This run uses the ASAP7 PDK with modified .lib files. The gates' delay, capacitance and power values were changed, so the results differ from those of the original ASAP7. The other PDK files (.lef, .gds, wire RC) are unchanged.

## src/rtl/mem_write_ctrl_if.sv

```systemverilog
// Stream bundle for mem_write_ctrl: the s01 input stream and the m01 memory write stream.
// The slave modport is the controller's view; the master modport is the surrounding system's view.
interface mem_write_ctrl_if #(
   parameter int ADDR_WIDTH = 12,
   parameter int DATA_WIDTH = 32
) ();
   localparam int STRB_WIDTH = DATA_WIDTH / 8;

   logic [DATA_WIDTH-1:0] s01_axis_tdata;
   logic [STRB_WIDTH-1:0] s01_axis_tstrb;
   logic                  s01_axis_tvalid;
   logic                  s01_axis_tlast;
   logic                  s01_axis_tready;

   logic                  m01_axis_wr_en;
   logic [ADDR_WIDTH-1:0] m01_axis_wr_addr;
   logic [DATA_WIDTH-1:0] m01_axis_wr_tdata;
   logic [STRB_WIDTH-1:0] m01_axis_tstrb;
   logic                  m01_axis_tvalid;
   logic                  m01_axis_tlast;
   logic                  m01_axis_tready;

   modport slave (
      input  s01_axis_tdata, s01_axis_tstrb, s01_axis_tvalid, s01_axis_tlast,
      output s01_axis_tready,
      output m01_axis_wr_en, m01_axis_wr_addr, m01_axis_wr_tdata, m01_axis_tstrb,
      output m01_axis_tvalid, m01_axis_tlast,
      input  m01_axis_tready
   );

   modport master (
      output s01_axis_tdata, s01_axis_tstrb, s01_axis_tvalid, s01_axis_tlast,
      input  s01_axis_tready,
      input  m01_axis_wr_en, m01_axis_wr_addr, m01_axis_wr_tdata, m01_axis_tstrb,
      input  m01_axis_tvalid, m01_axis_tlast,
      output m01_axis_tready
   );
endinterface

```

## src/rtl/mem_write_ctrl.sv

```systemverilog
// Upstream write controller: buffers an AXI-stream packet in a small FIFO and drives the
// memory write stream with auto-incrementing addresses, packet completion and wrap tracking.
module mem_write_ctrl #(
   parameter int                    ADDR_WIDTH = 12,
   parameter int                    DATA_WIDTH = 32,
   parameter logic [ADDR_WIDTH-1:0] BASE_ADDR  = '0,
   parameter int                    FIFO_DEPTH = 4
) (
   input  logic                 s01_axis_aclk,
   input  logic                 s01_axis_aresetn,
   mem_write_ctrl_if.slave      bus,
   input  logic                 addr_clr,
   output logic                 pkt_done,
   output logic [15:0]          pkt_count,
   output logic                 wrap_flag
);
   localparam int STRB_WIDTH = DATA_WIDTH / 8;
   localparam int PTR_W      = $clog2(FIFO_DEPTH);
   localparam int CNT_W      = PTR_W + 1;
   localparam logic [CNT_W-1:0] FULL_CNT = CNT_W'(FIFO_DEPTH);

   typedef struct packed {
      logic [DATA_WIDTH-1:0] data;
      logic [STRB_WIDTH-1:0] strb;
      logic                  last;
   } beat_t;

   typedef enum logic {IDLE, BURST} state_t;

   beat_t             mem [FIFO_DEPTH];
   beat_t             head;
   logic [PTR_W-1:0]  wr_ptr, rd_ptr;
   logic [CNT_W-1:0]  count;
   logic              full, empty, push, pop;
   logic [ADDR_WIDTH-1:0] addr_q;
   state_t            state_q, state_d;
   logic              done_d;

   assign full  = (count == FULL_CNT);
   assign empty = (count == '0);
   assign push  = bus.s01_axis_tvalid && !full;
   assign pop   = !empty && bus.m01_axis_tready;
   assign head  = mem[rd_ptr];

   assign bus.s01_axis_tready   = !full;
   assign bus.m01_axis_tvalid   = !empty;
   assign bus.m01_axis_wr_en    = !empty;
   assign bus.m01_axis_wr_addr  = addr_q;
   // Head fields are masked while empty so the stale storage never shows on the bus.
   assign bus.m01_axis_wr_tdata = empty ? '0 : head.data;
   assign bus.m01_axis_tstrb    = empty ? '0 : head.strb;
   assign bus.m01_axis_tlast    = !empty && head.last;

   // NOTE: storage has no reset; only pointers and count need one, and leaving the array
   // unreset lets it map onto plain flops or distributed RAM.
   always_ff @(posedge s01_axis_aclk) begin
      if (push) mem[wr_ptr] <= '{data: bus.s01_axis_tdata, strb: bus.s01_axis_tstrb,
                                 last: bus.s01_axis_tlast};
   end

   // NOTE: sequential state is always assigned with <= so every flop samples pre-edge values.
   always_ff @(posedge s01_axis_aclk or negedge s01_axis_aresetn) begin
      if (!s01_axis_aresetn) begin
         wr_ptr <= '0;
         rd_ptr <= '0;
         count  <= '0;
      end else begin
         if (push) wr_ptr <= wr_ptr + PTR_W'(1);
         if (pop)  rd_ptr <= rd_ptr + PTR_W'(1);
         case ({push, pop})
            2'b10:   count <= count + CNT_W'(1);
            2'b01:   count <= count - CNT_W'(1);
            default: count <= count;
         endcase
      end
   end

   always_ff @(posedge s01_axis_aclk or negedge s01_axis_aresetn) begin
      if (!s01_axis_aresetn) begin
         addr_q    <= BASE_ADDR;
         wrap_flag <= 1'b0;
      end else if (addr_clr) begin
         addr_q    <= BASE_ADDR;
         wrap_flag <= 1'b0;
      end else if (pop) begin
         addr_q <= addr_q + ADDR_WIDTH'(1);
         if (&addr_q) wrap_flag <= 1'b1;
      end
   end

   always_ff @(posedge s01_axis_aclk or negedge s01_axis_aresetn) begin
      if (!s01_axis_aresetn) begin
         state_q   <= IDLE;
         pkt_done  <= 1'b0;
         pkt_count <= '0;
      end else begin
         state_q  <= state_d;
         pkt_done <= done_d;
         if (done_d) pkt_count <= pkt_count + 16'd1;
      end
   end

   // NOTE: every output of this block gets a default first, so no path can infer a latch.
   always_comb begin
      state_d = state_q;
      done_d  = 1'b0;
      if (pop) begin
         if (head.last) begin
            state_d = IDLE;
            done_d  = 1'b1;
         end else begin
            state_d = BURST;
         end
      end
   end
endmodule

```

## src/flat_wrapper.sv

```systemverilog
// flat-port wrapper written by rule: the top's interface ports become plain ports
module mem_write_ctrl_flat 
#(
   parameter int                    ADDR_WIDTH = 12,
   parameter int                    DATA_WIDTH = 32,
   parameter logic [ADDR_WIDTH-1:0] BASE_ADDR  = '0,
   parameter int                    FIFO_DEPTH = 4
)
  (s01_axis_aclk, s01_axis_aresetn, addr_clr, pkt_done, pkt_count, wrap_flag, bus_s01_axis_tdata, bus_s01_axis_tstrb, bus_s01_axis_tvalid, bus_s01_axis_tlast, bus_s01_axis_tready, bus_m01_axis_wr_en, bus_m01_axis_wr_addr, bus_m01_axis_wr_tdata, bus_m01_axis_tstrb, bus_m01_axis_tvalid, bus_m01_axis_tlast, bus_m01_axis_tready);
  mem_write_ctrl_if #(.ADDR_WIDTH(ADDR_WIDTH), .DATA_WIDTH(DATA_WIDTH)) bus_i ();
  input  logic s01_axis_aclk;
  input  logic s01_axis_aresetn;
  input  logic addr_clr;
  output logic pkt_done;
  output logic [15:0] pkt_count;
  output logic wrap_flag;
  input wire logic [$bits(bus_i.s01_axis_tdata)-1:0] bus_s01_axis_tdata;
  input wire logic [$bits(bus_i.s01_axis_tstrb)-1:0] bus_s01_axis_tstrb;
  input wire logic [$bits(bus_i.s01_axis_tvalid)-1:0] bus_s01_axis_tvalid;
  input wire logic [$bits(bus_i.s01_axis_tlast)-1:0] bus_s01_axis_tlast;
  output wire logic [$bits(bus_i.s01_axis_tready)-1:0] bus_s01_axis_tready;
  output wire logic [$bits(bus_i.m01_axis_wr_en)-1:0] bus_m01_axis_wr_en;
  output wire logic [$bits(bus_i.m01_axis_wr_addr)-1:0] bus_m01_axis_wr_addr;
  output wire logic [$bits(bus_i.m01_axis_wr_tdata)-1:0] bus_m01_axis_wr_tdata;
  output wire logic [$bits(bus_i.m01_axis_tstrb)-1:0] bus_m01_axis_tstrb;
  output wire logic [$bits(bus_i.m01_axis_tvalid)-1:0] bus_m01_axis_tvalid;
  output wire logic [$bits(bus_i.m01_axis_tlast)-1:0] bus_m01_axis_tlast;
  input wire logic [$bits(bus_i.m01_axis_tready)-1:0] bus_m01_axis_tready;
  assign bus_i.s01_axis_tdata = bus_s01_axis_tdata;
  assign bus_i.s01_axis_tstrb = bus_s01_axis_tstrb;
  assign bus_i.s01_axis_tvalid = bus_s01_axis_tvalid;
  assign bus_i.s01_axis_tlast = bus_s01_axis_tlast;
  assign bus_s01_axis_tready = bus_i.s01_axis_tready;
  assign bus_m01_axis_wr_en = bus_i.m01_axis_wr_en;
  assign bus_m01_axis_wr_addr = bus_i.m01_axis_wr_addr;
  assign bus_m01_axis_wr_tdata = bus_i.m01_axis_wr_tdata;
  assign bus_m01_axis_tstrb = bus_i.m01_axis_tstrb;
  assign bus_m01_axis_tvalid = bus_i.m01_axis_tvalid;
  assign bus_m01_axis_tlast = bus_i.m01_axis_tlast;
  assign bus_i.m01_axis_tready = bus_m01_axis_tready;
  mem_write_ctrl #(.ADDR_WIDTH(ADDR_WIDTH), .DATA_WIDTH(DATA_WIDTH), .BASE_ADDR(BASE_ADDR), .FIFO_DEPTH(FIFO_DEPTH)) u_core (.s01_axis_aclk(s01_axis_aclk), .s01_axis_aresetn(s01_axis_aresetn), .bus(bus_i), .addr_clr(addr_clr), .pkt_done(pkt_done), .pkt_count(pkt_count), .wrap_flag(wrap_flag));
endmodule
```

## config.mk

```make
export PLATFORM = asap7
export DESIGN_NAME = mem_write_ctrl_flat
export DESIGN_NICKNAME = d
export VERILOG_FILES = /design/src/rtl/mem_write_ctrl_if.sv /design/src/rtl/mem_write_ctrl.sv /design/src/flat_wrapper.sv
export SDC_FILE = /design/constraint.sdc
export NUM_CORES = 1
export LEC_CHECK = 0
export BUFFER_PORTS_ARGS = -buffer_cell BUFx3_ASAP7_75t_R
export CORE_UTILIZATION = 45
export CORNER = TC
export DETAILED_ROUTE_END_ITERATION = 8
export GPL_TIMING_DRIVEN = 0
export PLACE_DENSITY = 0.73
export SLEW_MARGIN = 25
export SYNTH_ARGS = -nofsm -noshare
export SYNTH_HDL_FRONTEND = slang
export SYNTH_SLANG_ARGS = --single-unit
export TC_NLDM_LIB_FILES = /design/modified/asap7sc7p5t_AO_RVT_TT_nldm_211120.lib /design/modified/asap7sc7p5t_INVBUF_RVT_TT_nldm_220122.lib /design/modified/asap7sc7p5t_OA_RVT_TT_nldm_211120.lib /design/modified/asap7sc7p5t_SIMPLE_RVT_TT_nldm_211120.lib /design/modified/asap7sc7p5t_SEQ_RVT_TT_nldm_220123.lib
```

## constraint.sdc

```tcl
# times in ps, capacitances in fF
create_clock -name s01_axis_aclk -period 460 [get_ports s01_axis_aclk]
set_clock_uncertainty 15 [all_clocks]
set_input_delay 115 -clock s01_axis_aclk [delete_from_list [all_inputs] [get_ports s01_axis_aclk]]
set_output_delay 115 -clock s01_axis_aclk [all_outputs]
set_load 0.5 [all_outputs]
```

## asap7_excerpts/config.mk

```make
# From asap7/config.mk (excerpt)
# The design's config.mk overrides what is set with ?=.
export DONT_USE_CELLS          = *x1p*_ASAP7* *xp*_ASAP7*
export DONT_USE_CELLS          += SDF* ICG*
export PLACE_DENSITY ?= 0.60
export MIN_ROUTING_LAYER       ?= M2
export MIN_CLK_ROUTING_LAYER   ?= M4
export MAX_ROUTING_LAYER       ?= M7
```

## asap7_excerpts/tech.lef

```lef
# From asap7/lef/asap7_tech_1x_201209.lef (excerpt)
LAYER M1
  TYPE ROUTING ;
  DIRECTION VERTICAL ;
  PITCH 0.036 ;
  WIDTH 0.018 ;
END M1
LAYER M2
  TYPE ROUTING ;
  DIRECTION HORIZONTAL ;
  WIDTH 0.018 ;
  PITCH 0.045 0.036 ;
END M2
LAYER M3
  TYPE ROUTING ;
  DIRECTION VERTICAL ;
  PITCH 0.036 ;
  WIDTH 0.018 ;
END M3
LAYER M4
  TYPE ROUTING ;
  DIRECTION HORIZONTAL ;
  PITCH 0.048 ;
  WIDTH 0.024 ;
END M4
LAYER M5
  TYPE ROUTING ;
  DIRECTION VERTICAL ;
  PITCH 0.048 ;
  WIDTH 0.024 ;
END M5
LAYER M6
  TYPE ROUTING ;
  DIRECTION HORIZONTAL ;
  PITCH 0.064 ;
  WIDTH 0.032 ;
END M6
LAYER M7
  TYPE ROUTING ;
  DIRECTION VERTICAL ;
  PITCH 0.064 ;
  WIDTH 0.032 ;
  TYPE ROUTING ;
  DIRECTION VERTICAL ;
END M7
# From asap7/lef/asap7sc7p5t_28_R_1x_220121a.lef (excerpt)
SITE asap7sc7p5t
  CLASS CORE ;
  SIZE 0.054 BY 0.270 ;
END asap7sc7p5t
```

## asap7_excerpts/setRC.tcl

```tcl
# From asap7/setRC.tcl (excerpt)
# kohm/um and fF/um, for estimates until the routed wires are extracted.
set_layer_rc -layer M2 -resistance 4.62311E-02 -capacitance 1.84542E-01
set_layer_rc -layer M3 -resistance 3.63251E-02 -capacitance 1.53955E-01
set_layer_rc -layer M4 -resistance 2.03083E-02 -capacitance 1.89434E-01
set_layer_rc -layer M5 -resistance 1.93005E-02 -capacitance 1.71593E-01
set_layer_rc -layer M6 -resistance 1.18619E-02 -capacitance 1.76146E-01
set_layer_rc -layer M7 -resistance 1.25311E-02 -capacitance 1.47030E-01
set_wire_rc -signal -resistance 3.23151E-02 -capacitance 1.73323E-01
set_wire_rc -clock -resistance 5.13971E-02 -capacitance 1.44549E-01
```

## asap7_excerpts/modified/cells.lib

```liberty
/* modified .lib: these are not the original PDK's values */
/* Excerpt of the modified library that the flow read. It holds, for a selection of cell families,
   the type with the most instances after synthesis (run 1). Some cells of the worst setup path
   after layout (run 1) are included. Some of that path's arcs have their delay table, with only the
   index points near the path's slews and loads. Of an arc's conditions, only those that set its
   delay on the path are kept. Further tables are examples, with their first few index points only.
   All files have the units and conditions of the first. Other cells, attributes and tables are
   omitted. */
/* /design/modified/asap7sc7p5t_AO_RVT_TT_nldm_211120.lib (modified) */
library (asap7sc7p5t_AO_RVT_TT_nldm_211120) {
  delay_model : table_lookup;
  capacitive_load_unit (1,ff);
  leakage_power_unit : "1pW";
  time_unit : "1ps";
  voltage_unit : "1V";
  nom_voltage : 0.7;
  lu_table_template (delay_template_7x7_x1) {
    variable_1 : input_net_transition;
    variable_2 : total_output_net_capacitance;
  }
  power_lut_template (power_template_7x7_x1) {
    variable_1 : input_transition_time;
    variable_2 : total_output_net_capacitance;
  }
  cell (AO21x1_ASAP7_75t_R) {
    area : 0.08748;
    leakage_power () {
      value : 143.173;
    }
    pin (Y) {
      direction : output;
      function : "(A1 * A2) + (B)";
      max_capacitance : 46.08;
      timing () {
        related_pin : "A1";
        timing_sense : positive_unate;
        timing_type : combinational;
        cell_rise (delay_template_7x7_x1) {
          index_1 ("5, 10, 20");
          index_2 ("0.72, 1.44");
          values ( \
            "23.8965, 28.5867", \
            "25.4843, 30.1723", \
            "28.401, 33.094" \
          );
        }
      }
      internal_power () {
        related_pin : "B";
        when : "(!A1 * !A2)";
        rise_power (power_template_7x7_x1) {
          index_1 ("5, 10");
          index_2 ("0.72, 1.44, 2.88");
          values ( \
            "0.137458, 0.142971, 0.147485", \
            "0.1318, 0.137002, 0.141682" \
          );
        }
      }
    }
    pin (A1) {
      direction : input;
      capacitance : 0.561585;
    }
    pin (A2) {
      direction : input;
      capacitance : 0.57572;
    }
    pin (B) {
      direction : input;
      capacitance : 0.576444;
    }
  }
}
/* /design/modified/asap7sc7p5t_INVBUF_RVT_TT_nldm_220122.lib (modified) */
library (asap7sc7p5t_INVBUF_RVT_TT_nldm_211120) {
  lu_table_template (delay_template_7x7_x1) {
    variable_1 : input_net_transition;
    variable_2 : total_output_net_capacitance;
  }
  cell (BUFx2_ASAP7_75t_R) {
    area : 0.0729;
    leakage_power () {
      value : 246.931;
    }
    pin (Y) {
      direction : output;
      function : "A";
      max_capacitance : 92.16;
      timing () {
        related_pin : "A";
        timing_sense : positive_unate;
        timing_type : combinational;
        cell_fall (delay_template_7x7_x1) {
          index_1 ("5, 10, 20");
          index_2 ("1.44, 2.88, 5.76");
          values ( \
            "20.6853, 24.0998, 29.9942", \
            "22.5728, 26.0117, 31.9067", \
            "26.6944, 30.0374, 35.8574" \
          );
        }
      }
    }
    pin (A) {
      direction : input;
      capacitance : 0.406052;
    }
  }
  cell (BUFx3_ASAP7_75t_R) {
    area : 0.08748;
    pin (Y) {
      direction : output;
      function : "A";
      max_capacitance : 92.16;
      timing () {
        related_pin : "A";
        timing_sense : positive_unate;
        timing_type : combinational;
        cell_rise (delay_template_7x7_x1) {
          index_1 ("10, 20, 40");
          index_2 ("1.44, 2.88, 5.76");
          values ( \
            "19.161, 21.8435, 26.5684", \
            "22.8472, 25.5031, 30.1963", \
            "28.7024, 31.4373, 36.209" \
          );
        }
        cell_fall (delay_template_7x7_x1) {
          index_1 ("5, 10");
          index_2 ("1.44, 2.88");
          values ( \
            "18.6362, 21.1307", \
            "20.5328, 23.0344" \
          );
        }
      }
    }
    pin (A) {
      direction : input;
      capacitance : 0.478488;
    }
  }
  cell (BUFx4f_ASAP7_75t_R) {
    area : 0.11664;
    pin (Y) {
      direction : output;
      function : "A";
      max_capacitance : 184.32;
      timing () {
        related_pin : "A";
        timing_sense : positive_unate;
        timing_type : combinational;
        cell_rise (delay_template_7x7_x1) {
          index_1 ("10, 20");
          index_2 ("5.76, 11.52, 23.04, 46.08");
          values ( \
            "24.0427, 30.8172, 43.8437, 69.6039", \
            "27.7003, 34.4343, 47.3776, 73.146" \
          );
        }
      }
    }
    pin (A) {
      direction : input;
      capacitance : 0.763184;
    }
  }
  cell (INVx1_ASAP7_75t_R) {
    area : 0.04374;
    leakage_power () {
      value : 85.9468;
    }
    pin (Y) {
      direction : output;
      function : "!A";
      max_capacitance : 46.08;
      timing () {
        related_pin : "A";
        timing_sense : negative_unate;
        timing_type : combinational;
        cell_rise (delay_template_7x7_x1) {
          index_1 ("5, 10, 20");
          index_2 ("0.72, 1.44, 2.88");
          values ( \
            "14.1597, 20.1746, 31.9298", \
            "17.8337, 23.8126, 35.4914", \
            "23.7661, 31.3006, 43.3874" \
          );
        }
      }
    }
    pin (A) {
      direction : input;
      capacitance : 0.489743;
    }
  }
}
/* /design/modified/asap7sc7p5t_OA_RVT_TT_nldm_211120.lib (modified) */
library (asap7sc7p5t_OA_RVT_TT_nldm_211120) {
  lu_table_template (delay_template_7x7_x1) {
    variable_1 : input_net_transition;
    variable_2 : total_output_net_capacitance;
  }
  cell (OA211x2_ASAP7_75t_R) {
    area : 0.11664;
    leakage_power () {
      value : 266.189;
    }
    pin (Y) {
      direction : output;
      function : "(A1 * B * C) + (A2 * B * C)";
      max_capacitance : 92.16;
      timing () {
        related_pin : "B";
        timing_sense : positive_unate;
        timing_type : combinational;
        when : "(A1 * A2 * C)";
        cell_fall (delay_template_7x7_x1) {
          index_1 ("10, 20, 40");
          index_2 ("1.44, 2.88");
          values ( \
            "45.6759, 50.6888", \
            "49.7684, 54.7572", \
            "59.1825, 64.1053" \
          );
        }
      }
    }
    pin (A1) {
      direction : input;
      capacitance : 0.366069;
    }
    pin (A2) {
      direction : input;
      capacitance : 0.387681;
    }
    pin (B) {
      direction : input;
      capacitance : 0.295359;
    }
    pin (C) {
      direction : input;
      capacitance : 0.303341;
    }
  }
}
/* /design/modified/asap7sc7p5t_SIMPLE_RVT_TT_nldm_211120.lib (modified) */
library (asap7sc7p5t_SIMPLE_RVT_TT_nldm_211120) {
  lu_table_template (delay_template_7x7_x1) {
    variable_1 : input_net_transition;
    variable_2 : total_output_net_capacitance;
  }
  power_lut_template (power_template_7x7_x1) {
    variable_1 : input_transition_time;
    variable_2 : total_output_net_capacitance;
  }
  cell (AND3x1_ASAP7_75t_R) {
    area : 0.08748;
    leakage_power () {
      value : 225.702;
    }
    pin (Y) {
      direction : output;
      function : "(A * B * C)";
      max_capacitance : 46.08;
      timing () {
        related_pin : "A";
        timing_sense : positive_unate;
        timing_type : combinational;
        cell_rise (delay_template_7x7_x1) {
          index_1 ("5, 10, 20");
          index_2 ("0.72, 1.44");
          values ( \
            "24.5316, 28.7679", \
            "25.9829, 30.2721", \
            "29.1929, 33.3589" \
          );
        }
      }
    }
    pin (A) {
      direction : input;
      capacitance : 0.53078;
    }
    pin (B) {
      direction : input;
      capacitance : 0.497714;
    }
    pin (C) {
      direction : input;
      capacitance : 0.497061;
    }
  }
  cell (NAND2x1_ASAP7_75t_R) {
    area : 0.08748;
    leakage_power () {
      value : 132.291;
    }
    pin (Y) {
      direction : output;
      function : "(!A) + (!B)";
      max_capacitance : 46.08;
      timing () {
        related_pin : "A";
        timing_sense : negative_unate;
        timing_type : combinational;
        cell_fall (delay_template_7x7_x1) {
          index_1 ("10, 20, 40");
          index_2 ("0.72, 1.44, 2.88");
          values ( \
            "10.2223, 12.6911, 17.5253", \
            "12.3386, 15.2434, 20.4017", \
            "15.338, 18.9186, 24.9482" \
          );
        }
      }
    }
    pin (A) {
      direction : input;
      capacitance : 1.00008;
    }
    pin (B) {
      direction : input;
      capacitance : 1.00023;
    }
  }
  cell (NOR2x1_ASAP7_75t_R) {
    area : 0.08748;
    leakage_power () {
      value : 98.4754;
    }
    pin (Y) {
      direction : output;
      function : "(!A * !B)";
      max_capacitance : 46.08;
      timing () {
        related_pin : "A";
        timing_sense : negative_unate;
        timing_type : combinational;
        cell_rise (delay_template_7x7_x1) {
          index_1 ("5, 10");
          index_2 ("0.72, 1.44");
          values ( \
            "18.8022, 24.4861", \
            "21.8483, 27.577" \
          );
        }
      }
      internal_power () {
        related_pin : "B";
        rise_power (power_template_7x7_x1) {
          index_1 ("5, 10, 20");
          index_2 ("0.72, 1.44, 2.88");
          values ( \
            "0.285101, 0.290689, 0.294704", \
            "0.276062, 0.28466, 0.287045", \
            "0.269856, 0.274438, 0.279527" \
          );
        }
      }
    }
    pin (A) {
      direction : input;
      capacitance : 0.680925;
    }
    pin (B) {
      direction : input;
      capacitance : 0.691682;
    }
  }
  cell (OR3x1_ASAP7_75t_R) {
    area : 0.08748;
    leakage_power () {
      value : 204.488;
    }
    pin (Y) {
      direction : output;
      function : "(A) + (B) + (C)";
      max_capacitance : 46.08;
      timing () {
        related_pin : "A";
        timing_sense : positive_unate;
        timing_type : combinational;
        cell_rise (delay_template_7x7_x1) {
          index_1 ("5, 10");
          index_2 ("0.72, 1.44, 2.88");
          values ( \
            "21.8197, 26.8386, 36.3763", \
            "24.5679, 29.5772, 39.1301" \
          );
        }
      }
    }
    pin (A) {
      direction : input;
      capacitance : 0.550103;
    }
    pin (B) {
      direction : input;
      capacitance : 0.514348;
    }
    pin (C) {
      direction : input;
      capacitance : 0.514614;
    }
  }
  cell (TIEHIx1_ASAP7_75t_R) {
    area : 0.04374;
    leakage_power () {
      value : 1.56076;
    }
    pin (H) {
      direction : output;
      function : "1";
    }
  }
  cell (XNOR2x2_ASAP7_75t_R) {
    area : 0.16038;
    leakage_power () {
      value : 392.651;
    }
    pin (Y) {
      direction : output;
      function : "(A * B) + (!A * !B)";
      max_capacitance : 92.16;
      timing () {
        related_pin : "A";
        timing_sense : positive_unate;
        timing_type : combinational;
        when : "B";
        cell_rise (delay_template_7x7_x1) {
          index_1 ("5, 10, 20");
          index_2 ("1.44, 2.88");
          values ( \
            "36.1974, 42.3063", \
            "38.106, 44.214", \
            "41.8221, 47.9099" \
          );
        }
      }
    }
    pin (A) {
      direction : input;
      capacitance : 0.729491;
    }
    pin (B) {
      direction : input;
      capacitance : 0.705261;
    }
  }
}
/* /design/modified/asap7sc7p5t_SEQ_RVT_TT_nldm_220123.lib (modified) */
library (asap7sc7p5t_SEQ_RVT_TT_nldm_220123) {
  lu_table_template (delay_template_7x7) {
    variable_1 : input_net_transition;
    variable_2 : total_output_net_capacitance;
  }
  power_lut_template (passive_power_template_7x1) {
    variable_1 : input_transition_time;
  }
  cell (DFFASRHQNx1_ASAP7_75t_R) {
    area : 0.37908;
    pin (QN) {
      direction : output;
      function : "IQN";
      max_capacitance : 46.08;
      timing () {
        related_pin : "CLK";
        timing_sense : non_unate;
        timing_type : rising_edge;
        cell_rise (delay_template_7x7) {
          index_1 ("20, 40, 80");
          index_2 ("0.72, 1.44");
          values ( \
            "67.6393, 73.882", \
            "74.3342, 80.5578", \
            "83.8074, 90.0408" \
          );
        }
      }
    }
    pin (CLK) {
      direction : input;
      capacitance : 0.430496;
    }
    pin (D) {
      direction : input;
      capacitance : 0.522361;
    }
    pin (RESETN) {
      direction : input;
      capacitance : 0.688005;
    }
    pin (SETN) {
      direction : input;
      capacitance : 1.00389;
    }
    ff (IQN,IQNN) {
      clear : "!SETN";
      clocked_on : "CLK";
      next_state : "!D";
      preset : "!RESETN";
    }
  }
  cell (DFFHQNx1_ASAP7_75t_R) {
    area : 0.2916;
    leakage_power () {
      value : 351.498;
    }
    pin (QN) {
      direction : output;
      function : "IQN";
      max_capacitance : 46.08;
    }
    pin (CLK) {
      direction : input;
      capacitance : 0.441504;
      internal_power () {
        when : "(!D * !QN)";
        fall_power (passive_power_template_7x1) {
          index_1 ("5, 10");
          values ( \
            "0.52793, 0.524773" \
          );
        }
      }
    }
    pin (D) {
      direction : input;
      capacitance : 0.519704;
    }
    ff (IQN,IQNN) {
      clocked_on : "CLK";
      next_state : "!D";
    }
  }
}
```

(results with the modified .lib)
; Cells and area after synthesis (run 1), for the excerpt's cell types
[synth_cell_usage]
columns = cell, n, total_area_um2
row1 = NOR2x1, 152, 13.297
row2 = DFFHQNx1, 148, 43.157
row3 = AO21x1, 148, 12.947
row4 = INVx1, 114, 4.986
row5 = BUFx2, 107, 7.800
row6 = NAND2x1, 80, 6.998
row7 = OA211x2, 78, 9.098
row8 = DFFASRHQNx1, 37, 14.026
row9 = XNOR2x2, 21, 3.368
row10 = AND3x1, 13, 1.137
row11 = OR3x1, 13, 1.137
row12 = BUFx3, 1, 0.087
row13 = TIEHIx1, 1, 0.044
row14 = types not in the excerpt (11), 79, 8.354
row15 = total, 992, 126.438

; Cell delays on the worst setup path of the routed design (run 1)
; Extracted parasitics: loads include the wires, and delays are computed at the effective capacitance, not at the whole load.
[layout_path_start]
path_type = register to output
launch_clock_arrival_ps = 89.3
[layout_path_arcs]
columns = cell, arc, edge_in_out, input_wire_delay_ps, in_slew_ps, fanout, output_load_fF, cell_delay_ps
row1 = DFFASRHQNx1, CLK to QN, rise to rise, 0.0, 20.7, 1, 0.66, 67.4
row2 = BUFx3, A to Y, rise to rise, 0.1, 21.7, 3, 4.11, 27.8
row3 = BUFx12f, A to Y, rise to rise, 0.5, 19.0, 6, 7.00, 22.5
row4 = BUFx4f, A to Y, rise to rise, 1.4, 12.8, 10, 12.37, 31.9
row5 = NAND2x1, A to Y, rise to fall, 1.0, 36.9, 1, 0.36, 13.1
row6 = OA211x2, B to Y, fall to fall, 0.0, 13.4, 1, 0.67, 44.4
row7 = OA21x2, A1 to Y, fall to fall, 0.1, 15.9, 1, 1.30, 32.5
row8 = BUFx2, A to Y, fall to fall, 0.2, 13.4, 1, 0.54, 21.8
row9 = BUFx3, A to Y, fall to fall, 0.0, 7.5, 1, 0.65, 18.2
[layout_capture]
t_arrival_ps = 372.3
required_time_ps = 330.0
setup_slack_ps = -42.3

(results with the modified .lib)
==> run_results.csv, run 1 <==
group,metric,value,unit
cts,cts_hold_buf,0,
yosys,synthSimpleGateAreaFrac,19.7,%
sta,relSlewSlack,60.8,%
sta,hold_violations,0,
worst_setup_path,endpoint_kind,"output port",
floorplan,core_area,275,um^2
sta,post-route-period-util,109,%
worst_setup_path,cp.required,330,ps
sta,tns,-1428,ps
yosys,syn_inst,992,
yosys,synthXorXnorAreaFrac,3.21,%
sta,setup_slack,-42.3,ps
drt,first_pass_iters,4,
sta,slew_violations,0,
cts,cts_tree,"done",
power_and_ir_drop,power.density,18300,nW/um^2
yosys,synth_top_area_cell,"DFFHQNx1",
yosys,synth_ff_type,"DFFHQNx1",
placement,pre_cts_ws,-24.3,ps
drt,routed_wl,2.61,mm
worst_setup_path,startpoint,"u_core.rd_ptr[1]$_DFFE_PN0P_",
yosys,synthArstFlopShare,20.0,%
worst_setup_path,reg2reg_slack,21,ps
placement,io_buffers,110,
finish,area_growth_syn_to_layout,21.9,%
min_path,min_path_type,"input pin to async pin",
yosys,synthAdderAreaFrac,0,%
sta,finalSetupViolCount,37,
floorplan,dieArea,352,um^2
finish,final_layout_size_suffix_gt1_share,35.5,%
worst_setup_path,rr_startpoint,"u_core.bus.m01_axis_wr_addr[0]$_DFFE_PN0P_",
sta,max_freq,1990,MHz
placement,gp_congestion,0.550,
drt,drt-wirelength-per-cell,1.99,um
floorplan,pin_count,112,
yosys,synth_comb_area_leader,"compound AO/OA/AOI/OAI gates",
finish,nets,1215,
floorplan,rows,61,
grt,grt_max_degree,38,
worst_setup_path,cp_max_fo,10,
yosys,synth_compound_area_share,21.6,%
finish,stdcell_area,154,um^2
drt,num_vias,8684,
cts,clock_latency,90,ps
cts,clock-sinks,185,
grt,grt-ovfl-total,0,
drt,vias_per_cell,6.64,
worst_setup_path,worstSetupPathType,"register to output port",
cts,clk_pin_slew,22,ps
cts,cts.path.max_buffers,2,
drt,drtIter0Drc,186,
worst_setup_path,reg2reg_depth,5,
placement,dpl_cell_area,141,um^2
floorplan,initial_utilization,46.0,%
power_and_ir_drop,finalPower,2.82,mW
cts,cts_made_buffers,17,
floorplan,die_w,18.8,um
flow_run,maxCapViolations,0,
cts,cts_htree_levels,4,
yosys,synth.distinct_cells,24,
sta,finalCriticalPeriod,502,ps
yosys,yosys-top-cells-area,"DFFHQNx1, DFFASRHQNx1, NOR2x1",
status,violations,"setup timing",
yosys,synth_top_area_share,34.1,%
worst_setup_path,r2r-end,"u_core.bus.m01_axis_wr_addr[10]$_DFFE_PN0P_",
cts,root_buffer,"BUFx4",
status,status,"complete, but fails checks",
drt,drc_errors,0,
worst_setup_path,worstSetupStartpointType,"register",
yosys,yosys_register_bits,185,
worst_setup_path,arrival,372,ps
yosys,synth.avg_cell_area,0.127,um^2
grt,grt_pass1_vias,8147,
drt,ant_nets,0,
sta,rsz0062_at_grt,"yes",
floorplan,die_h,18.8,um
finish,diodes,0,
placement,dpl.hpwl,1.77,mm
grt,track_usage,9.10,%
power_and_ir_drop,cellLeakagePower,204,nW
yosys,yosysWarnings,1,
yosys,syn_area,126,um^2
power_and_ir_drop,ir_worst_vdd,0.00832,V
sta,worstMarginPinSlew,125,ps
yosys,ys_seq_area_share,45.2,%
grt,grt_pass1_wl,4.05,mm
[final cells by class]
class	instances	area [um^2]
sequential	185	57.2
multi-input combinational	583	56.4
tie	37	1.62
inverter	115	5.10
tap	122	3.56
fill	1480	121
buffer	106	10.9
timing repair buffer	128	12.0
clock buffer	17	3.37
clock inverter	15	3.99
[power breakdown]
part,switching [mW],internal [mW]
Combinational,0.558,0.985
Clock,0.190,0.162
Sequential,0.137,0.790
Total,0.885,1.94
[state kept, by name, indices dropped and copies added (netlist names)]
name                         count
u_core.mem                     148
u_core.pkt_count                16
u_core.bus.m01_axis_wr_addr     12
u_core.count                     3
u_core.rd_ptr                    2
u_core.wr_ptr                    2
u_core.pkt_done                  1
u_core.wrap_flag                 1
[routing by layer]
layer	wire length, um	GRT usage (%)	share of wire (%)	vias to the layer above
M1	-	-	-	3492
M4	224	2.60	8.6	84
M3	1260	18.3	48	428
M2	1040	21.1	40	4680
M5	80	2.47	3.1	0
M7	0	0	0	-
M6	0	0	0	0
[how the worst max path moves through the flow]
stage | end | slack, ps | cells after the start
after floorplan | u_core.pkt_count[13]$_DFFE_PN0P_ | 10 | 6
after global placement | bus_m01_axis_wr_tdata[30] | -24 | 8
after detailed placement | bus_m01_axis_wr_tdata[30] | -24 | 8
after CTS | bus_m01_axis_wr_tdata[2] | -42 | 8
after global routing | bus_m01_axis_wr_tdata[30] | -54 | 8
final | bus_m01_axis_wr_tdata[13] | -42 | 8
[kinds of logic after synthesis]
| family | count (synthesis) |
|---|---|
| and+or+nand+nor | 282 |
| buffers and inverters | 223 |
| AOI/OAI and AO/OA | 276 |
| other | 1 |
| DFF | 185 |
| xor gates and xnor gates | 25 |
[what timing repair did]
item,4_1_cts,5_1_grt
hold endpoints to repair,0,0
setup buffers,11,5
pin swaps,3,4
gates resized for setup,82,29
gates cloned,1,2
endpoints found under the setup margin,39,38
[synthesized netlist by cell type (4+ instances only)]
cell type	count
AND2x2	9
AO21x1	148
OA211x2	78
AND3x1	13
OAI21x1	7
BUFx2	107
DFFHQNx1	148
NAND2x1	80
OR3x1	13
XNOR2x2	21
DFFASRHQNx1	37
OR4x1	6
AOI21x1	4
OR5x1	5
NOR2x1	152
INVx1	114
OA21x2	39
[through the flow]
stage | cells | util (%) | hold slack [ps]
floorplan | 1028 | - | 70.0
global placement | 1260 | 51.4 | 73.8
detailed placement | 1260 | 51.4 | 74.3
CTS | 1304 | 55.4 | 15.7
global route | 1308 | 56.1 | 10.4
finish | 1308 | 56.1 | 12.0
[cells in the final DEF (no fill, tap or decap), types with 2 or more instances in the layout]
cell type       n
AND2x2          9
AND3x1         12
AO21x1        148
AOI21x1         4
BUFx10         16
BUFx12f        12
BUFx2          67
BUFx3         131
BUFx4f          5
BUFx6f         19
CKINVDCx10      2
CKINVDCx5p33    5
CKINVDCx8       4
DFFASRHQNx1    37
DFFHQNx1      148
INVx1         112
INVx2           3
INVx4           2
NAND2x1        80
NOR2x1        152
OA211x2        78
OA21x2         39
OAI21x1         7
OR2x2           3
OR3x1          13
OR4x1           6
OR5x1           5
TIEHIx1        37
XNOR2x1         3
XNOR2x2        21
[worst max-delay path: stages, from the launching register on]
cell	delay, ps
DFFASRHQNx1	67
BUFx3	28
BUFx12f	23
BUFx4f	32
NAND2x1	13
OA211x2	44
OA21x2	33
BUFx2	22
BUFx3	18
Power figures use the tool's default switching activity.
==> run 2: changes to the inputs <==
--- a/config.mk
+++ b/config.mk
@@ -9,7 +9,6 @@
 export CORE_UTILIZATION = 45
 export CORNER = TC
 export DETAILED_ROUTE_END_ITERATION = 8
-export GPL_TIMING_DRIVEN = 0
 export PLACE_DENSITY = 0.73
 export SLEW_MARGIN = 25
 export SYNTH_ARGS = -nofsm -noshare
(results with the modified .lib)
==> run_results.csv, run 2 (synthesized netlist as in run 1, its figures left out) <==
group,metric,value,unit
status,status,"complete, but fails checks",
status,violations,"setup timing",
power_and_ir_drop,ir_worst_vdd,0.00715,V
sta,post-route-period-util,104,%
power_and_ir_drop,swShare,32.0,%
min_path,min_path_type,"input pin to async pin",
placement,dpl.hpwl,1.42,mm
power_and_ir_drop,clkPwrFrac,12.8,%
drt,drc_errors,0,
worst_setup_path,cp_max_fo,14,
power_and_ir_drop,power_frac_comb,51.4,%
worst_setup_path,worstSetupPathType,"register to output port",
cts,cts.path.max_buffers,2,
floorplan,rows,61,
cts,clock-sinks,185,
finish,stdcell_count,1224,
floorplan,pin_count,112,
finish,seqCellArea,57.2,um^2
worst_setup_path,rr_startpoint,"u_core.pkt_count[5]$_DFFE_PN0P_",
drt,routed_wl,2.37,mm
grt,grt_max_degree,75,
worst_setup_path,startpoint,"u_core.rd_ptr[1]$_DFFE_PN0P_",
worst_setup_path,endpoint_kind,"output port",
grt,grt_pass1_wl,3.77,mm
floorplan,die_w,18.8,um
finish,largest_reg_flops,148,
finish,final_layout_size_suffix_gt1_share,32.3,%
floorplan,dieArea,352,um^2
finish,final_cell_mix,"NOR2x1, AO21x1, DFFHQNx1",
drt,num_vias,8239,
cts,clock_latency,90,ps
sta,hold_violations,0,
cts,root_buffer,"BUFx4",
grt,grt-ovfl-total,0,
drt,vias_per_cell,6.73,
finish,nets,1131,
worst_setup_path,worstSetupStartpointType,"register",
finish,stdcell_area,147,um^2
power_and_ir_drop,power.net_switching,0.840,mW
placement,dpl_cell_area,136,um^2
placement,pre_cts_ws,13.7,ps
finish,final_util,53.4,%
power_and_ir_drop,cellLeakagePower,187,nW
placement,placed_cells,1179,
drt,wl_m3,1.13,mm
power_and_ir_drop,power.density,17900,nW/um^2
finish,largest-register,"u_core.mem",
grt,track_usage,8.30,%
sta,rsz0062_at_grt,"yes",
floorplan,core_area,275,um^2
sta,max_freq,2090,MHz
sta,relSlewSlack,60.1,%
drt,ant_nets,0,
finish,final_common_cell,"NOR2x1",
finish,n_fill_cell,1406,
power_and_ir_drop,internal_power,1.78,mW
finish,multi_input_area,57.4,um^2
sta,slew_violations,0,
placement,gp_congestion,0.530,
drt,m2Wirelength,938,um
cts,cts_made_buffers,17,
finish,area_growth_syn_to_layout,16.0,%
sta,finalCriticalPeriod,478,ps
flow_run,maxCapViolations,0,
drt,drt-wirelength-per-cell,1.94,um
finish,diodes,0,
cts,cts_tree,"done",
floorplan,die_h,18.8,um
cts,clk_pin_slew,25,ps
drt,drtIter0Drc,160,
power_and_ir_drop,pwr-share-seq,35.8,%
sta,finalSetupViolCount,37,
sta,worstMarginPinSlew,128,ps
drt,first_pass_iters,4,
drt,wl_m4,200,um
sta,setup_slack,-18.2,ps
worst_setup_path,arrival,348,ps
floorplan,initial_utilization,46.0,%
power_and_ir_drop,finalPower,2.62,mW
worst_setup_path,cp.required,330,ps
grt,grt_pass1_vias,7771,
cts,cts_htree_levels,4,
placement,io_buffers,111,
[run 2: cell count changes in the layout (fill, tap and decap cells not counted), sizes merged]
cell	change
BUF	-82
CKINVDC	-4
INV	+2
[run 2: per-layer routing]
layer	up-vias	track usage, %	share of wire (%)
M1	3323	-	-
M2	4406	19.2	40
M3	421	16.6	48
M4	89	2.14	8.4
M5	0	2.68	4.1
M6	0	0	0
M7	-	0	0
[run 2: path summary, 6_finish.rpt]
path	end	cells after the start	slack [ps]
min	u_core.bus.m01_axis_wr_addr[11]$_DFFE_PN0P_	1	15
max reg2reg	u_core.pkt_count[13]$_DFFE_PN0P_	4	12
max	bus_m01_axis_wr_tdata[29]	6	-18
min in group s01_axis_aclk	u_core.wrap_flag$_DFFE_PN0P_	2	23
min reg2reg	u_core.bus.m01_axis_wr_addr[7]$_DFFE_PN0P_	2	70
max in group asynchronous	u_core.rd_ptr[1]$_DFFE_PN0P_	1	373
[run 2: worst max-delay path, stage by stage, from the launching register on]
cell and delay (ps):
DFFASRHQNx1 80, BUFx10 38, BUFx12f 27, NAND2x1 12
OA211x2 44, OA21x2 32, BUFx3 21
[run 2: what timing repair did]
item	CTS	global route
hold buffers	0	0
setup buffers	4	0
endpoints found under the setup margin	39	37
resized for setup	49	4
gates cloned	8	1
pin swaps	23	21
[run 2: final cells by class]
cell class | instances | area share [%]
clock buffer | 19 | 2.47
multi-input combinational | 583 | 39.2
tap | 122 | 2.43
tie | 37 | 1.10
sequential | 185 | 39.0
inverter | 115 | 3.47
clock inverter | 13 | 1.90
timing repair buffer | 150 | 10.5
[run 2: power groups by stage]
stage	Clock, mW	Combinational [mW]	Sequential [mW]
global placement	0	1.25	0.943
CTS	0.340	1.35	0.938
finish	0.337	1.35	0.938
global route	0.354	1.42	0.952
detailed placement	0	1.26	0.945
floorplan	0	1.09	0.929
[run 2: per-stage QoR]
| stage | hold slack (ps) | TNS, ps |
|---|---|---|
| floorplan | 70.0 | 0 |
| global placement | 73.9 | 0 |
| detailed placement | 74.9 | 0 |
| CTS | 18.0 | -534 |
| global route | 15.6 | -953 |
| finish | 15.0 | -484 |
==> run 3: changes to the inputs <==
--- a/config.mk
+++ b/config.mk
@@ -9,6 +9,7 @@
 export CORE_UTILIZATION = 45
 export CORNER = TC
 export DETAILED_ROUTE_END_ITERATION = 8
+export MAX_ROUTING_LAYER = M5
 export PLACE_DENSITY = 0.73
 export SLEW_MARGIN = 25
 export SYNTH_ARGS = -nofsm -noshare
(results with the modified .lib)
==> run_results.csv, run 3 (synthesized netlist as in run 1, its figures left out) <==
group,metric,value,unit
status,status,"complete, but fails checks",
status,violations,"setup timing",
finish,nets,1140,
worst_setup_path,path_cells,"BUFx6f, BUFx6f, BUFx16f, NAND2x1, OA211x2, OA21x2, BUFx3",
sta,slew_violations,0,
finish,n_fill_cell,1409,
drt,m2Wirelength,981,um
floorplan,die_h,18.8,um
power_and_ir_drop,ir_worst_vdd,0.00849,V
finish,largest-register,"u_core.mem",
floorplan,die_w,18.8,um
drt,num_vias,8274,
sta,post-route-period-util,105,%
floorplan,rows,61,
drt,drc_errors,0,
power_and_ir_drop,finalPower,2.70,mW
drt,drtIter0Drc,192,
cts,root_buffer,"BUFx4",
grt,track_usage,10.6,%
power_and_ir_drop,cellLeakagePower,195,nW
worst_setup_path,endpoint_kind,"output port",
worst_setup_path,cp.required,330,ps
finish,final_common_cell,"NOR2x1",
drt,wl_m4,177,um
power_and_ir_drop,power.density,18200,nW/um^2
worst_setup_path,cpPeakStageDelay,77,ps
drt,ant_nets,0,
drt,routed_wl,2.39,mm
sta,setup_slack,-22.5,ps
floorplan,dieArea,352,um^2
grt,grt-ovfl-total,0,
grt,grt_pass1_vias,7463,
finish,area_growth_syn_to_layout,17.5,%
sta,max_freq,2070,MHz
cts,cts_made_buffers,17,
sta,rsz0062_at_grt,"yes",
floorplan,pin_count,112,
flow_run,maxCapViolations,0,
drt,first_pass_iters,4,
grt,grt_pass1_wl,3.66,mm
placement,dpl.hpwl,1.39,mm
sta,finalSetupViolCount,37,
placement,dpl_cell_area,136,um^2
cts,cts_tree,"done",
sta,hold_violations,0,
cts,clock_latency,89,ps
worst_setup_path,cp_max_fo,10,
finish,final_layout_size_suffix_gt1_share,32.1,%
worst_setup_path,worstSetupStartpointType,"register",
placement,io_buffers,111,
worst_setup_path,arrival,352,ps
sta,relSlewSlack,50.8,%
cts,cts_htree_levels,4,
placement,gp_congestion,0.574,
worst_setup_path,crit_top_cell,"BUFx6f",
floorplan,core_area,275,um^2
grt,grt_max_degree,77,
drt,drt-wirelength-per-cell,1.94,um
drt,vias_per_cell,6.71,
worst_setup_path,crit_family,"buffers and inverters",
finish,stdcell_area,149,um^2
sta,hold_slack,18.3,ps
worst_setup_path,slowest_stage,"DFFASRHQNx1",
cts,clk_pin_slew,22,ps
min_path,min_path_type,"input pin to async pin",
worst_setup_path,worstSetupPathType,"register to output port",
cts,cts.path.max_buffers,2,
sta,worstMarginPinSlew,157,ps
worst_setup_path,crit_buf_inv,4,
finish,diodes,0,
sta,finalCriticalPeriod,482,ps
cts,clock-sinks,185,
floorplan,initial_utilization,46.0,%
finish,largest_reg_flops,148,
drt,wl_m3,1.13,mm
finish,final_cell_mix,"NOR2x1, AO21x1, DFFHQNx1",
==> run 3: cell type report <==
class / instances / area, um^2 / share of cell area, %
inverter: 115 / 5.10 / 3.44
sequential: 185 / 57.2 / 38.5
clock buffer: 22 / 4.55 / 3.06
clock inverter: 10 / 1.85 / 1.25
tie: 37 / 1.62 / 1.09
tap: 122 / 3.56 / 2.40
timing repair buffer: 159 / 17.7 / 11.9
multi-input combinational: 583 / 57.0 / 38.4
==> run 3: final timing paths <==
| kind | startpoint | endpoint | slack (ps) | cells after the start |
|---|---|---|---|---|
| worst max-delay path | u_core.rd_ptr[1]$_DFFE_PN0P_ | bus_m01_axis_wr_tdata[7] | -22 | 7 |
| worst min-delay path | s01_axis_aresetn | u_core.bus.m01_axis_wr_addr[11]$_DFFE_PN0P_ | 18 | 1 |
| worst max register to register | u_core.pkt_count[2]$_DFFE_PN0P_ | u_core.pkt_count[13]$_DFFE_PN0P_ | 15 | 4 |
| worst min register to register | u_core.bus.m01_axis_wr_addr[6]$_DFFE_PN0P_ | u_core.bus.m01_axis_wr_addr[7]$_DFFE_PN0P_ | 68 | 2 |
| max in group asynchronous | s01_axis_aresetn | u_core.rd_ptr[1]$_DFFE_PN0P_ | 373 | 1 |
| min in group s01_axis_aclk | addr_clr | u_core.wrap_flag$_DFFE_PN0P_ | 24 | 2 |
==> run 3: what timing repair did <==
action,4_1_cts,5_1_grt
setup buffers,8,3
resized for setup,36,39
hold buffers,0,0
setup endpoints to repair,39,37
gates cloned,6,7
pin swaps,2,20
==> run 3: power by group <==
group	switching [mW]	total (mW)	leakage (nW)	internal (mW)
registers	0.143	0.935	61.4	0.791
logic	0.522	1.40	119	0.874
clock network	0.172	0.365	14.6	0.194
==> run 3: per-layer routing <==
layer | share of wire [%] | vias to the layer above | track usage, %
M5 | 4.2 | 0 | 2.97
M6 | 0 | 0 | -
M7 | 0 | - | -
M2 | 41 | 4481 | 19.1
M3 | 47 | 357 | 15.5
M4 | 7.4 | 94 | 2.32
M1 | - | 3342 | -
==> run 3: metrics by stage <==
stage	util (%)	setup TNS, ps	instances	setup slack (ps)
floorplan	-	0	1028	9.95
global placement	49.6	0	1179	15.4
detailed placement	49.6	0	1179	13.5
CTS	53.0	-609	1225	-22.1
global route	54.0	-1025	1233	-37.8
finish	54.0	-479	1233	-22.5
